[src/rtl/mem_req_ctrl_if.sv]
// Host request/response and memory-stage signals of the request sequencer.
// The slave modport is the controller's view; the master modport is the surrounding host and memory stage.
interface mem_req_ctrl_if #(
    parameter int ADDR_WIDTH = 15,
    parameter int DATA_WIDTH = 31
);
    logic                  req_valid;
    logic                  req_ready;
    logic                  req_we;
    logic [ADDR_WIDTH-1:0] req_addr;
    logic [DATA_WIDTH-1:0] req_wdata;

    logic                  rsp_valid;
    logic                  rsp_ready;
    logic [DATA_WIDTH-1:0] rsp_rdata;
    logic                  rsp_err;
    logic                  err_sticky;

    logic [ADDR_WIDTH-1:0] mem_addr;
    logic                  mem_en;
    logic                  mem_we;
    logic [DATA_WIDTH-1:0] mem_din;
    logic [DATA_WIDTH-1:0] mem_dout;
    logic                  mem_valid;

    modport slave (
        input  req_valid, req_we, req_addr, req_wdata, rsp_ready, mem_dout, mem_valid,
        output req_ready, rsp_valid, rsp_rdata, rsp_err, err_sticky,
               mem_addr, mem_en, mem_we, mem_din
    );

    modport master (
        output req_valid, req_we, req_addr, req_wdata, rsp_ready, mem_dout, mem_valid,
        input  req_ready, rsp_valid, rsp_rdata, rsp_err, err_sticky,
               mem_addr, mem_en, mem_we, mem_din
    );
endinterface

[src/rtl/mem_req_ctrl.sv]
// Single-outstanding request sequencer in front of the latency-wrapped block-RAM stage.
// Issues a one-cycle mem_en per request, waits for mem_valid on reads (with timeout) and holds the response until taken.
//
// state   | meaning
// --------+-----------------------------------------------------------------
// IDLE    | req_ready high; a valid request is latched onto mem_addr/we/din
// ISSUE   | mem_en pulse; writes return to IDLE, reads arm the timeout
// RD_WAIT | waiting for mem_valid or timeout, mem_addr held
// RSP     | rsp_valid high, response held until rsp_ready
module mem_req_ctrl #(
    parameter int ADDR_WIDTH   = 15,
    parameter int DATA_WIDTH   = 31,
    parameter int READ_LATENCY = 3,
    parameter int TIMEOUT      = 15,
    parameter int TO_W         = 4
) (
    input logic           clk_a,
    input logic           arstz_aq,
    mem_req_ctrl_if.slave bus
);

    // A timeout shorter than the memory latency would fail every read, so clamp it.
    localparam int              TO_LAST_I = (TIMEOUT > READ_LATENCY) ? TIMEOUT - 1 : READ_LATENCY;
    localparam logic [TO_W-1:0] TO_LAST   = TO_W'(TO_LAST_I);

    typedef enum logic [1:0] {
        IDLE    = 2'd0,
        ISSUE   = 2'd1,
        RD_WAIT = 2'd2,
        RSP     = 2'd3
    } state_t;

    logic [1:0]            rst_sync_q, rst_sync_d;
    logic                  rst_b;

    state_t                state_q, state_d;
    logic [ADDR_WIDTH-1:0] mem_addr_q, mem_addr_d;
    logic [DATA_WIDTH-1:0] mem_din_q, mem_din_d;
    logic                  mem_we_q, mem_we_d;
    logic                  mem_en_q, mem_en_d;
    logic [TO_W-1:0]       to_cnt_q, to_cnt_d;
    logic                  rsp_valid_q, rsp_valid_d;
    logic [DATA_WIDTH-1:0] rsp_rdata_q, rsp_rdata_d;
    logic                  rsp_err_q, rsp_err_d;
    logic                  err_sticky_q, err_sticky_d;

    // Assertion takes effect at once; release is retimed to clk_a.
    always_comb begin
        rst_sync_d = {rst_sync_q[0], 1'b1};
    end

    always_ff @(posedge clk_a or negedge arstz_aq) begin
        if (!arstz_aq) begin
            rst_sync_q <= 2'b00;
        end else begin
            rst_sync_q <= rst_sync_d;
        end
    end

    assign rst_b = rst_sync_q[1];

    always_comb begin
        state_d      = state_q;
        mem_addr_d   = mem_addr_q;
        mem_din_d    = mem_din_q;
        mem_we_d     = 1'b0;
        to_cnt_d     = to_cnt_q;
        rsp_valid_d  = rsp_valid_q;
        rsp_rdata_d  = rsp_rdata_q;
        rsp_err_d    = rsp_err_q;
        err_sticky_d = err_sticky_q;

        case (state_q)
            IDLE: begin
                if (bus.req_valid) begin
                    mem_addr_d = bus.req_addr;
                    mem_din_d  = bus.req_wdata;
                    mem_we_d   = bus.req_we;
                    state_d    = ISSUE;
                end
            end
            ISSUE: begin
                to_cnt_d = '0;
                state_d  = mem_we_q ? IDLE : RD_WAIT;
            end
            RD_WAIT: begin
                to_cnt_d = to_cnt_q + TO_W'(1);
                // Late data on the last allowed cycle still counts as a good read.
                if (bus.mem_valid) begin
                    rsp_rdata_d = bus.mem_dout;
                    rsp_err_d   = 1'b0;
                    rsp_valid_d = 1'b1;
                    state_d     = RSP;
                end else if (to_cnt_q == TO_LAST) begin
                    rsp_rdata_d  = '0;
                    rsp_err_d    = 1'b1;
                    err_sticky_d = 1'b1;
                    rsp_valid_d  = 1'b1;
                    state_d      = RSP;
                end
            end
            RSP: begin
                if (bus.rsp_ready) begin
                    rsp_valid_d = 1'b0;
                    state_d     = IDLE;
                end
            end
            default: begin
                state_d = IDLE;
            end
        endcase

        mem_en_d = (state_d == ISSUE);
    end

    always_ff @(posedge clk_a or negedge rst_b) begin
        if (!rst_b) begin
            state_q      <= IDLE;
            mem_addr_q   <= '0;
            mem_din_q    <= '0;
            mem_we_q     <= 1'b0;
            mem_en_q     <= 1'b0;
            to_cnt_q     <= '0;
            rsp_valid_q  <= 1'b0;
            rsp_rdata_q  <= '0;
            rsp_err_q    <= 1'b0;
            err_sticky_q <= 1'b0;
        end else begin
            state_q      <= state_d;
            mem_addr_q   <= mem_addr_d;
            mem_din_q    <= mem_din_d;
            mem_we_q     <= mem_we_d;
            mem_en_q     <= mem_en_d;
            to_cnt_q     <= to_cnt_d;
            rsp_valid_q  <= rsp_valid_d;
            rsp_rdata_q  <= rsp_rdata_d;
            rsp_err_q    <= rsp_err_d;
            err_sticky_q <= err_sticky_d;
        end
    end

    assign bus.req_ready  = (state_q == IDLE);
    assign bus.rsp_valid  = rsp_valid_q;
    assign bus.rsp_rdata  = rsp_rdata_q;
    assign bus.rsp_err    = rsp_err_q;
    assign bus.err_sticky = err_sticky_q;
    assign bus.mem_addr   = mem_addr_q;
    assign bus.mem_en     = mem_en_q;
    assign bus.mem_we     = mem_we_q;
    assign bus.mem_din    = mem_din_q;

endmodule

[src/flat_wrapper.sv]
// flat-port wrapper written by rule: the top's interface ports become plain ports
module mem_req_ctrl_flat 
#(
    parameter int ADDR_WIDTH   = 15,
    parameter int DATA_WIDTH   = 31,
    parameter int READ_LATENCY = 3,
    parameter int TIMEOUT      = 15,
    parameter int TO_W         = 4
)
  (clk_a, arstz_aq, bus_req_valid, bus_req_we, bus_req_addr, bus_req_wdata, bus_rsp_ready, bus_mem_dout, bus_mem_valid, bus_req_ready, bus_rsp_valid, bus_rsp_rdata, bus_rsp_err, bus_err_sticky, bus_mem_addr, bus_mem_en, bus_mem_we, bus_mem_din);
  mem_req_ctrl_if #(.ADDR_WIDTH(ADDR_WIDTH), .DATA_WIDTH(DATA_WIDTH)) bus_i ();
  input logic clk_a;
  input logic arstz_aq;
  input wire logic [$bits(bus_i.req_valid)-1:0] bus_req_valid;
  input wire logic [$bits(bus_i.req_we)-1:0] bus_req_we;
  input wire logic [$bits(bus_i.req_addr)-1:0] bus_req_addr;
  input wire logic [$bits(bus_i.req_wdata)-1:0] bus_req_wdata;
  input wire logic [$bits(bus_i.rsp_ready)-1:0] bus_rsp_ready;
  input wire logic [$bits(bus_i.mem_dout)-1:0] bus_mem_dout;
  input wire logic [$bits(bus_i.mem_valid)-1:0] bus_mem_valid;
  output wire logic [$bits(bus_i.req_ready)-1:0] bus_req_ready;
  output wire logic [$bits(bus_i.rsp_valid)-1:0] bus_rsp_valid;
  output wire logic [$bits(bus_i.rsp_rdata)-1:0] bus_rsp_rdata;
  output wire logic [$bits(bus_i.rsp_err)-1:0] bus_rsp_err;
  output wire logic [$bits(bus_i.err_sticky)-1:0] bus_err_sticky;
  output wire logic [$bits(bus_i.mem_addr)-1:0] bus_mem_addr;
  output wire logic [$bits(bus_i.mem_en)-1:0] bus_mem_en;
  output wire logic [$bits(bus_i.mem_we)-1:0] bus_mem_we;
  output wire logic [$bits(bus_i.mem_din)-1:0] bus_mem_din;
  assign bus_i.req_valid = bus_req_valid;
  assign bus_i.req_we = bus_req_we;
  assign bus_i.req_addr = bus_req_addr;
  assign bus_i.req_wdata = bus_req_wdata;
  assign bus_i.rsp_ready = bus_rsp_ready;
  assign bus_i.mem_dout = bus_mem_dout;
  assign bus_i.mem_valid = bus_mem_valid;
  assign bus_req_ready = bus_i.req_ready;
  assign bus_rsp_valid = bus_i.rsp_valid;
  assign bus_rsp_rdata = bus_i.rsp_rdata;
  assign bus_rsp_err = bus_i.rsp_err;
  assign bus_err_sticky = bus_i.err_sticky;
  assign bus_mem_addr = bus_i.mem_addr;
  assign bus_mem_en = bus_i.mem_en;
  assign bus_mem_we = bus_i.mem_we;
  assign bus_mem_din = bus_i.mem_din;
  mem_req_ctrl #(.ADDR_WIDTH(ADDR_WIDTH), .DATA_WIDTH(DATA_WIDTH), .READ_LATENCY(READ_LATENCY), .TIMEOUT(TIMEOUT), .TO_W(TO_W)) u_core (.clk_a(clk_a), .arstz_aq(arstz_aq), .bus(bus_i));
endmodule
[config.mk]
export PLATFORM = ihp-sg13g2
export DESIGN_NAME = mem_req_ctrl_flat
export DESIGN_NICKNAME = d
export VERILOG_FILES = /design/src/rtl/mem_req_ctrl_if.sv /design/src/rtl/mem_req_ctrl.sv /design/src/flat_wrapper.sv
export SDC_FILE = /design/constraint.sdc
export NUM_CORES = 1
export LEC_CHECK = 0
export ABC_AREA = 1
export BUFFER_PORTS_ARGS = -buffer_cell sg13g2_buf_2
export CAP_MARGIN = 20
export CORE_MARGIN = 30
export CORE_UTILIZATION = 35
export CTS_BUF_LIST = sg13g2_buf_16
export CTS_CLUSTER_DIAMETER = 80
export DETAILED_ROUTE_END_ITERATION = 10
export PLACE_DENSITY = 0.65
export SYNTH_ARGS = -nofsm -noshare
export SYNTH_HDL_FRONTEND = slang
export SYNTH_SLANG_ARGS = --single-unit
[constraint.sdc]
create_clock -name clk_a -period 2.6 [get_ports clk_a]
set_input_delay 0 -clock clk_a [delete_from_list [all_inputs] [get_ports clk_a]]
set_output_delay 0 -clock clk_a [all_outputs]
set_load 0.02 [all_outputs]
==> reports/qor.yml, run 1 <==
rows: 36
clkLatencyLatePin_ns: 0.22
place_congestion: 0.5795
synthCells: 289
p_int_mw: 4.454
synth_mux_area_frac: 0.1275
synth_seq_cells: 90
status: "finished with violations"
max_freq_mhz: 708.4
syn_to_final_growth_pct: 55.63
htree_num_levels: 4
synth_comb_area_leader: "simple AND/OR/NAND/NOR gates"
mostFrequentLayoutCell: "buf_2"
yosys.area_share.simple: 0.1535
clkPwrFrac: 0.230
dp_hpwl_um: 13150
layout-drive-gt1-share: 0.3252
routedWlPerCell_um: 30.63
grt_pass1_wl_um: 25530
gr-usage-metal3: 0.09196
slew_headroom: 0.8971
via_count: 2951
drt-vias-per-instance: 5.132
fp.dieW_um: 196.8
cp_data_arrival_time_ns: 1.50
syn_avg_cell_area_um2: 22.65
leakagePower_nw: 625.4
grt_pass1_vias: 3221
top_usage_layer: "Metal2"
drt_iter0_markers: 141
dr.pass1.iters: 6
clkSinkCount: 90
fin_skew_ns: 0.01474
crit_fanout: 8
end_kind: "register"
cp-start-kind: "register"
worstMarginPinSlew_ns: 0.2580
cts_made_buffers: 17
syn-num-nets: 372
ios: 166
root_buffer: "buf_16"
n_tap_cell: 0
drt-total-wl_um: 17610
cts_tree: "built"
slew_violations: 0
clockBufferDepth: 2
synth.yosys.warnings: 1
p_switching_mw: 1.505
fp.dieArea_um2: 38710
rsz0062_at_grt: "false"
core_um2: 18550
drcViolationCount: 0
power_switching_share: 0.2525
grt_overflow: 0
drv_fanout: 1
tns_ns: 0
antenna_left: 0
path_class: "register to register"
synth_compound_area_frac: 0.006929
grt_usage: 0.06162
synthesis.area_um2: 6546
required_ns: 2.69
violations: "max-fanout violations"
initial_core_util: 0.3529
peakVddDrop_mv: 12.45
powerDensity_nw_per_um2: 585.0
whs_ns: 0.05031
grtUsagemetal2: 0.1623
diodes: 0
synth_xor_area_frac: 0
antenna_found_initial: 0
fin_ws_ns: 1.188
fillers: 948
cts_setup_buffers: 0
cap_violations: 0
place_ws_ns: 1.213
grtUsagemetal4: 0
hold_class: "input pin to register"
period_share: 0.5429
final-hold-violation-count: 0
ys_seq_area_frac: 0.6735
period_needed_ns: 1.412
seqPwrFrac: 0.500
yosysUniqueCellTypes: 21
grt_max_degree: 17
setup_viol: 0
port_buffers: 165
power.share.combinational: 0.270
fin_nets: 654
final_cell_mix: "buf_2, dfrbpq_1, dlygate4sd3_1"
clk_pin_slew_ns: 0.03
die-height_um: 196.8
==> stage by stage <==
step	cells	power, mW	util	area, µm²
after CTS	575	6.017	0.5492	10190
after global placement	473	4.519	0.4363	8094
after detailed placement	473	4.548	0.4363	8094
final	575	5.960	0.5492	10190
after global routing	575	6.239	0.5492	10190
after floorplan	289	3.870	-	6546
==> worst max-delay path: stages, from the launching register on <==
cell	delay (ns)
dfrbpq_1	0.22
inv_1	0.10
nor2_2	0.13
nand2_2	0.15
inv_4	0.06
buf_1	0.12
buf_1	0.17
buf_1	0.19
nand2_1	0.08
nand2_1	0.04
==> path summary, 6_finish.rpt <==
kind | cells after the start | endpoint | from | slack, ns
worst max-delay path | 9 | u_core.bus.rsp_rdata[22] | u_core.state_q[1] | 1.19
worst min-delay path | 3 | u_core.bus.err_sticky | bus_mem_valid | 0.05
worst max register to register | 9 | u_core.bus.rsp_rdata[22] | u_core.state_q[1] | 1.19
worst min register to register | 0 | u_core.rst_sync_q[1] | u_core.rst_sync_q[0] | 0.20
max in group asynchronous | 2 | u_core.bus.rsp_rdata[4] | u_core.rst_sync_q[1] | 1.58
min in group asynchronous | 2 | u_core.rst_sync_q[0] | arstz_aq | 0.32
==> sequential cells by signal, indices dropped and copies added, names as in the netlist <==
name / cells
u_core.bus.mem_addr: 15
u_core.bus.rsp_rdata: 31
u_core.rst_sync_q: 2
u_core.state_q: 2
u_core.bus.rsp_err: 1
u_core.bus.err_sticky: 1
u_core.bus.rsp_valid: 1
u_core.bus.mem_we: 1
u_core.bus.mem_din: 31
u_core.to_cnt_q: 4
u_core.bus.mem_en: 1
==> power by group through the flow <==
stage               Combinational (mW)  Sequential (mW)  Clock, mW
finish                            1.61             2.98       1.37
global route                      1.76             3.03       1.45
CTS                               1.64             2.98       1.40
detailed placement                1.56             2.99          0
global placement                  1.54             2.98          0
floorplan                        0.577             3.29          0
==> cells by family (layout without fill, tap and decap cells) <==
kind of cell           after synthesis  in the layout
flip-flops                          90             90
other                                1              1
buffers and inverters               23            309
AND/OR/NAND/NOR                    124            124
AO/OA/AOI/OAI                        5              5
multiplexers                        46             46
==> Yosys cell counts <==
library cell  number  area (µm²)
a21oi_1            3       27.22
nor3_1             1       9.072
buf_8              3       70.76
nand3b_1           2       25.40
inv_1              7       38.10
o21ai_1            2       18.14
nand2_1           75       544.3
nor2b_1            2       18.14
nand2_2            2       21.77
nand2b_1           1       9.072
dfrbpq_1          90        4409
buf_4              3       43.55
nor2_1             2       14.52
inv_4              1       10.89
nand4_1            1       10.89
and3_1             1       12.70
nand3_1           35       317.5
buf_2              9       81.65
nor2_2             2       21.77
mux2_1            46       834.6
tiehi              1       7.258
==> area by class of cell <==
type | instances | area, µm² | share of cell area
sequential | 90 | 4409 | 0.4328
clock inverter | 6 | 32.66 | 0.003206
clock buffer | 17 | 771.1 | 0.07569
multi-input combinational | 175 | 1885 | 0.1850
timing repair buffer | 278 | 3034 | 0.2978
tie | 1 | 7.258 | 0.0007124
inverter | 8 | 48.99 | 0.004809
==> routing by layer <==
metal | up-vias | part of all wire | routed length (µm)
Metal1 | 1609 | - | -
Metal2 | 1332 | 0.58 | 10280
Metal3 | 10 | 0.41 | 7300
Metal4 | 0 | 0.0016 | 29
Metal5 | - | 0 | 0
==> repair_timing <==
item | in CTS | in global routing
gates resized for setup | 0 | 0
endpoints found under the hold margin | 80 | 0
hold buffers | 79 | 0
Power figures use the tool's default switching activity.
==> run 2: changes to the inputs <==
--- a/config.mk
+++ b/config.mk
@@ -5,7 +5,7 @@
 export SDC_FILE = /design/constraint.sdc
 export NUM_CORES = 1
 export LEC_CHECK = 0
-export ABC_AREA = 1
+export ABC_AREA = 0
 export BUFFER_PORTS_ARGS = -buffer_cell sg13g2_buf_2
 export CAP_MARGIN = 20
 export CORE_MARGIN = 30
@@ -13,7 +13,7 @@
 export CTS_BUF_LIST = sg13g2_buf_16
 export CTS_CLUSTER_DIAMETER = 80
 export DETAILED_ROUTE_END_ITERATION = 10
-export PLACE_DENSITY = 0.65
+export PLACE_DENSITY = 0.66
 export SYNTH_ARGS = -nofsm -noshare
 export SYNTH_HDL_FRONTEND = slang
 export SYNTH_SLANG_ARGS = --single-unit
==> constraint.sdc (replaced) <==
create_clock -name clk_a -period 1.2 [get_ports clk_a]
set_input_delay 0 -clock clk_a [delete_from_list [all_inputs] [get_ports clk_a]]
set_output_delay 0 -clock clk_a [all_outputs]
set_load 0.02 [all_outputs]
==> reports/qor.yml, run 2 <==
diodes: 0
topRoutingLayerUsed: "Metal4"
drt-total-wl_um: 17970
port_buffers: 165
core_um2: 19670
reg2regPathDepth: 6
r2r-end: "u_core.bus.mem_din[22]"
synth_top_area_frac: 0.6328
path_class: "register to register"
leakagePower_nw: 675.6
wl_metal4_um: 17
syn_avg_cell_area_um2: 21.70
final_cell_mix: "buf_2, dfrbpq_1, dlygate4sd3_1"
synth_comb_area_leader: "multiplexers"
fin_skew_ns: 0.004923
drcViolationCount: 0
cp_data_arrival_time_ns: 1.17
grt_overflow: 0
synth.yosys.warnings: 1
synth_seq_cells: 90
peakVddDrop_mv: 27.61
routedLengthmetal2_um: 10760
rows: 37
antenna_found_initial: 0
clk_pin_slew_ns: 0.03
yosys.area_share.simple: 0.1102
end_kind: "register"
antenna_left: 0
status: "finished with violations"
yosys-top-cells-area: "dfrbpq_1, mux2_1, o21ai_1"
yosysUniqueCellTypes: 27
period_needed_ns: 1.079
htree_num_levels: 4
grt_usage: 0.05876
fp.dieArea_um2: 40440
synthMostInstantiatedCell: "dfrbpq_1"
root_buffer: "buf_16"
drt_iter0_markers: 202
ys_seq_area_frac: 0.6328
grt_pass1_wl_um: 25290
clkLatencyLatePin_ns: 0.21
rsz0062_at_grt: "false"
n_tap_cell: 0
synthesis.area_um2: 6967
cts_made_buffers: 17
ys_top_cells_by_count: "dfrbpq_1, mux2_1, nand2_1, o21ai_1, inv_1"
fillers: 1060
utilization: 0.5277
route.metal3.wl_um: 7184
r2r_slack_ns: 0.12
max_freq_mhz: 926.6
die-height_um: 201.1
cts_setup_buffers: 0
hold_depth: 4
powerDensity_nw_per_um2: 1267
grt_pass1_vias: 3314
slew_headroom: 0.9105
fp.dieW_um: 201.1
cp-start-kind: "register"
clockBufferDepth: 2
place_congestion: 0.5805
hold_start: "bus_mem_dout[28]"
clkSinkCount: 90
dominantRegCellSynth: "dfrbpq_1"
slew_violations: 0
dp_hpwl_um: 13870
worstMarginPinSlew_ns: 0.2244
violations: "max-fanout violations"
via_count: 3059
cap_violations: 0
crit_fanout: 8
initial_core_util: 0.3542
ios: 166
synthCells: 321
syn_to_final_growth_pct: 48.98
hold_class: "input pin to register"
dp_cells: 513
dr.pass1.iters: 4
synth_compound_area_frac: 0.05416
drv_fanout: 1
layout-drive-gt1-share: 0.3350
min_to: "u_core.bus.rsp_rdata[28]"
required_ns: 1.29
syn-num-nets: 404
netlist.top_cell.by_area: "dfrbpq_1"
cts_tree: "built"
setup_viol: 0
fin_nets: 673
mostFrequentLayoutCell: "buf_2"
r2r_start: "u_core.state_q[0]"
synth_xor_area_frac: 0.002083
period_share: 0.8993
synth_mux_area_frac: 0.1224
routedWlPerCell_um: 29.79
grt_max_degree: 17
final-hold-violation-count: 0
stdcell_count: 603
drt-vias-per-instance: 5.073
run 2: routing by layer:
layer / GRT usage / vias up
Metal1: - / 1673
Metal2: 0.1571 / 1380
Metal3: 0.08593 / 6
Metal4: 0 / 0
Metal5: 0 / -
run 2: where the power goes:
group / internal [mW] / switching (mW)
logic: 1.79 / 1.91
registers: 5.93 / 0.475
clock network: 2.08 / 0.963
total: 9.80 / 3.34
run 2: how the worst max path moves through the flow:
| stage | from | end | slack (ns) |
|---|---|---|---|
| final | u_core.state_q[0] | u_core.bus.mem_din[22] | 0.12 |
| after global placement | u_core.to_cnt_q[1] | u_core.bus.rsp_rdata[14] | 0.17 |
| after detailed placement | u_core.state_q[0] | u_core.bus.mem_addr[0] | -0.02 |
| after floorplan | u_core.rst_sync_q[1] | u_core.bus.err_sticky | 0.07 |
| after CTS | u_core.state_q[0] | u_core.bus.mem_din[22] | 0.06 |
| after global routing | u_core.state_q[0] | u_core.bus.mem_addr[0] | 0.06 |
run 2: cell type report:
type / count / area [µm²] / share of cell area
multi-input cells: 177 / 2014 / 0.1940
clock inverters: 15 / 81.65 / 0.007866
inverters: 34 / 185.1 / 0.01783
clock buffers: 17 / 771.1 / 0.07429
tie cells: 1 / 7.258 / 0.0006992
repair buffers: 269 / 2910 / 0.2804
flip-flops and latches: 90 / 4411 / 0.4249
run 2: repair_timing:
| item | 4_1_cts | 5_1_grt |
|---|---|---|
| endpoints found under the hold margin | 59 | 0 |
| setup endpoints to repair | 8 | 8 |
| hold buffers | 58 | 0 |
| cloned | 0 | 0 |
| resized for setup | 1 | 1 |
run 2: kinds of logic (layout without fill, tap and decap cells):
family | count (synthesis) | in the layout
other cells | 1 | 1
compound gates | 40 | 40
mux | 47 | 47
flops | 90 | 90
simple gates | 89 | 89
xor+xnor | 1 | 1
buf+inv | 53 | 335
run 2: worst max-delay path: stages, from the launching register on:
cell	delay, ns
dfrbpq_1	0.21
nor2_2	0.07
and2_2	0.17
buf_8	0.11
buf_8	0.07
buf_2	0.14
mux2_1	0.19
run 2: stage by stage:
step / hold slack, ns / cell area [µm²] / setup TNS [ns] / worst slack, ns / power (mW)
3_3_place_gp: 0.1516 / 8569 / 0 / 0.1728 / 9.979
4_1_cts: 0.001177 / 10380 / 0 / 0.06037 / 13.28
6_report: 0.01502 / 10380 / 0 / 0.1208 / 13.15
2_1_floorplan: 0.08654 / 6969 / 0 / 0.06608 / 8.515
3_5_place_dp: 0.1540 / 8577 / -0.1570 / -0.02346 / 10.07
5_1_grt: 0.007457 / 10380 / 0 / 0.05767 / 13.72
==> run 3: changes to the inputs <==
--- a/config.mk
+++ b/config.mk
@@ -7,13 +7,13 @@
 export LEC_CHECK = 0
 export ABC_AREA = 0
 export BUFFER_PORTS_ARGS = -buffer_cell sg13g2_buf_2
-export CAP_MARGIN = 20
+export CORE_ASPECT_RATIO = 1.1
 export CORE_MARGIN = 30
-export CORE_UTILIZATION = 35
+export CORE_UTILIZATION = 45
 export CTS_BUF_LIST = sg13g2_buf_16
 export CTS_CLUSTER_DIAMETER = 80
 export DETAILED_ROUTE_END_ITERATION = 10
-export PLACE_DENSITY = 0.66
+export PLACE_DENSITY = 0.81
 export SYNTH_ARGS = -nofsm -noshare
 export SYNTH_HDL_FRONTEND = slang
 export SYNTH_SLANG_ARGS = --single-unit
==> reports/qor.yml, run 3 (synthesis results as in run 2) <==
clkLatencyLatePin_ns: 0.21
syn_to_final_growth_pct: 49.71
tns_ns: 0
fp.dieArea_um2: 34030
cp_data_arrival_time_ns: 1.14
drt-vias-per-instance: 5.320
die-height_um: 190.5
path_class: "register to register"
layout-drive-gt1-share: 0.3361
core_um2: 15180
max_freq_mhz: 943.4
port_buffers: 165
rows: 34
dp_cells: 513
cts_resized: 0
slew_violations: 0
htree_num_levels: 4
grt_pass1_vias: 3377
via_count: 3213
seqCellArea_um2: 4411
leakagePower_nw: 404.4
drcViolationCount: 0
peakVddDrop_mv: 11.26
drt-total-wl_um: 18950
diodes: 0
slew_headroom: 0.9043
grt_overflow: 0
power_mw: 13.27
fin_skew_ns: 0.005176
rsz0062_at_grt: "false"
cts_tree: "built"
grt_max_degree: 17
antenna_found_initial: 0
ios: 166
required_ns: 1.28
fp.dieW_um: 178.6
final-hold-violation-count: 0
hold_class: "input pin to register"
crit_fanout: 8
cap_violations: 0
dp_hpwl_um: 13920
root_buffer: "buf_16"
drv_fanout: 1
routedLengthmetal2_um: 11670
dr.pass1.iters: 4
clk_pin_slew_ns: 0.03
place_congestion: 0.5677
fin_nets: 674
setup_viol: 0
multi_input_area_um2: 2012
worstMarginPinSlew_ns: 0.2398
routedWlPerCell_um: 31.37
fillers: 648
cts_made_buffers: 17
cp-start-kind: "register"
status: "finished with violations"
period_share: 0.8833
powerDensity_nw_per_um2: 1272
drt_iter0_markers: 148
initial_core_util: 0.4591
grt_usage: 0.07473
end_kind: "register"
antenna_left: 0
violations: "max-fanout violations"
final_cell_mix: "buf_2, dfrbpq_1, dlygate4sd3_1"
period_needed_ns: 1.060
mostFrequentLayoutCell: "buf_2"
n_tap_cell: 0
route.metal3.wl_um: 7054
stdcell_count: 604
grt_pass1_wl_um: 27320
wl_metal4_um: 210
clkSinkCount: 90
clockBufferDepth: 2
run 3: path summary, 6_finish.rpt:
path,cells past startpoint,slack [ns],startpoint,to
max,5,0.14,u_core.state_q[0],u_core.bus.rsp_rdata[6]
min,4,0.01,bus_mem_dout[17],u_core.bus.rsp_rdata[17]
max reg2reg,5,0.14,u_core.state_q[0],u_core.bus.rsp_rdata[6]
min reg2reg,0,0.20,u_core.rst_sync_q[0],u_core.rst_sync_q[1]
max in group asynchronous,2,0.37,u_core.rst_sync_q[1],u_core.bus.rsp_rdata[30]
min in group asynchronous,2,0.32,arstz_aq,u_core.rst_sync_q[0]
run 3: cell type report:
cell class / instances / area share
clock buffers: 17 / 0.07393
clock inverters: 15 / 0.007827
inverters: 34 / 0.01774
multi-input cells: 177 / 0.1929
flip-flops and latches: 90 / 0.4229
tie cells: 1 / 0.0006958
repair buffers: 270 / 0.2840
run 3: where the power goes:
| part | switching (mW) | internal (mW) | total (mW) |
|---|---|---|---|
| combinational | 1.98 | 1.81 | 3.79 |
| clock | 0.950 | 2.08 | 3.03 |
| sequential | 0.507 | 5.93 | 6.44 |
| total | 3.44 | 9.83 | 13.3 |
run 3: repair_timing:
item                      in CTS  in global routing
hold buffers                  59                  0
hold endpoints to repair      60                  0
setup buffers                  0                  0
run 3: through the flow:
stage / utilization / setup WS, ns / hold slack, ns / instance area [µm²]
3_3_place_gp: 0.5677 / 0.1862 / 0.1555 / 8615
4_1_cts: 0.6874 / 0.1659 / 0.0001255 / 10430
6_report: 0.6874 / 0.1400 / 0.01217 / 10430
5_1_grt: 0.6874 / 0.03596 / 0.006690 / 10430
2_1_floorplan: - / 0.06608 / 0.08654 / 6969
3_5_place_dp: 0.5677 / 0.1716 / 0.1532 / 8615
run 3: critical path: stages, from the launching register on:
cell	delay [ns]
dfrbpq_1	0.22
nand3b_1	0.20
buf_2	0.17
buf_1	0.15
or2_1	0.14
o21ai_1	0.05
run 3: layer usage:
metal	global-route usage	vias up	share of wire
Metal5	0	-	0.00063
Metal4	0	2	0.011
Metal3	0.1004	58	0.37
Metal2	0.2100	1480	0.62
Metal1	-	1673	-
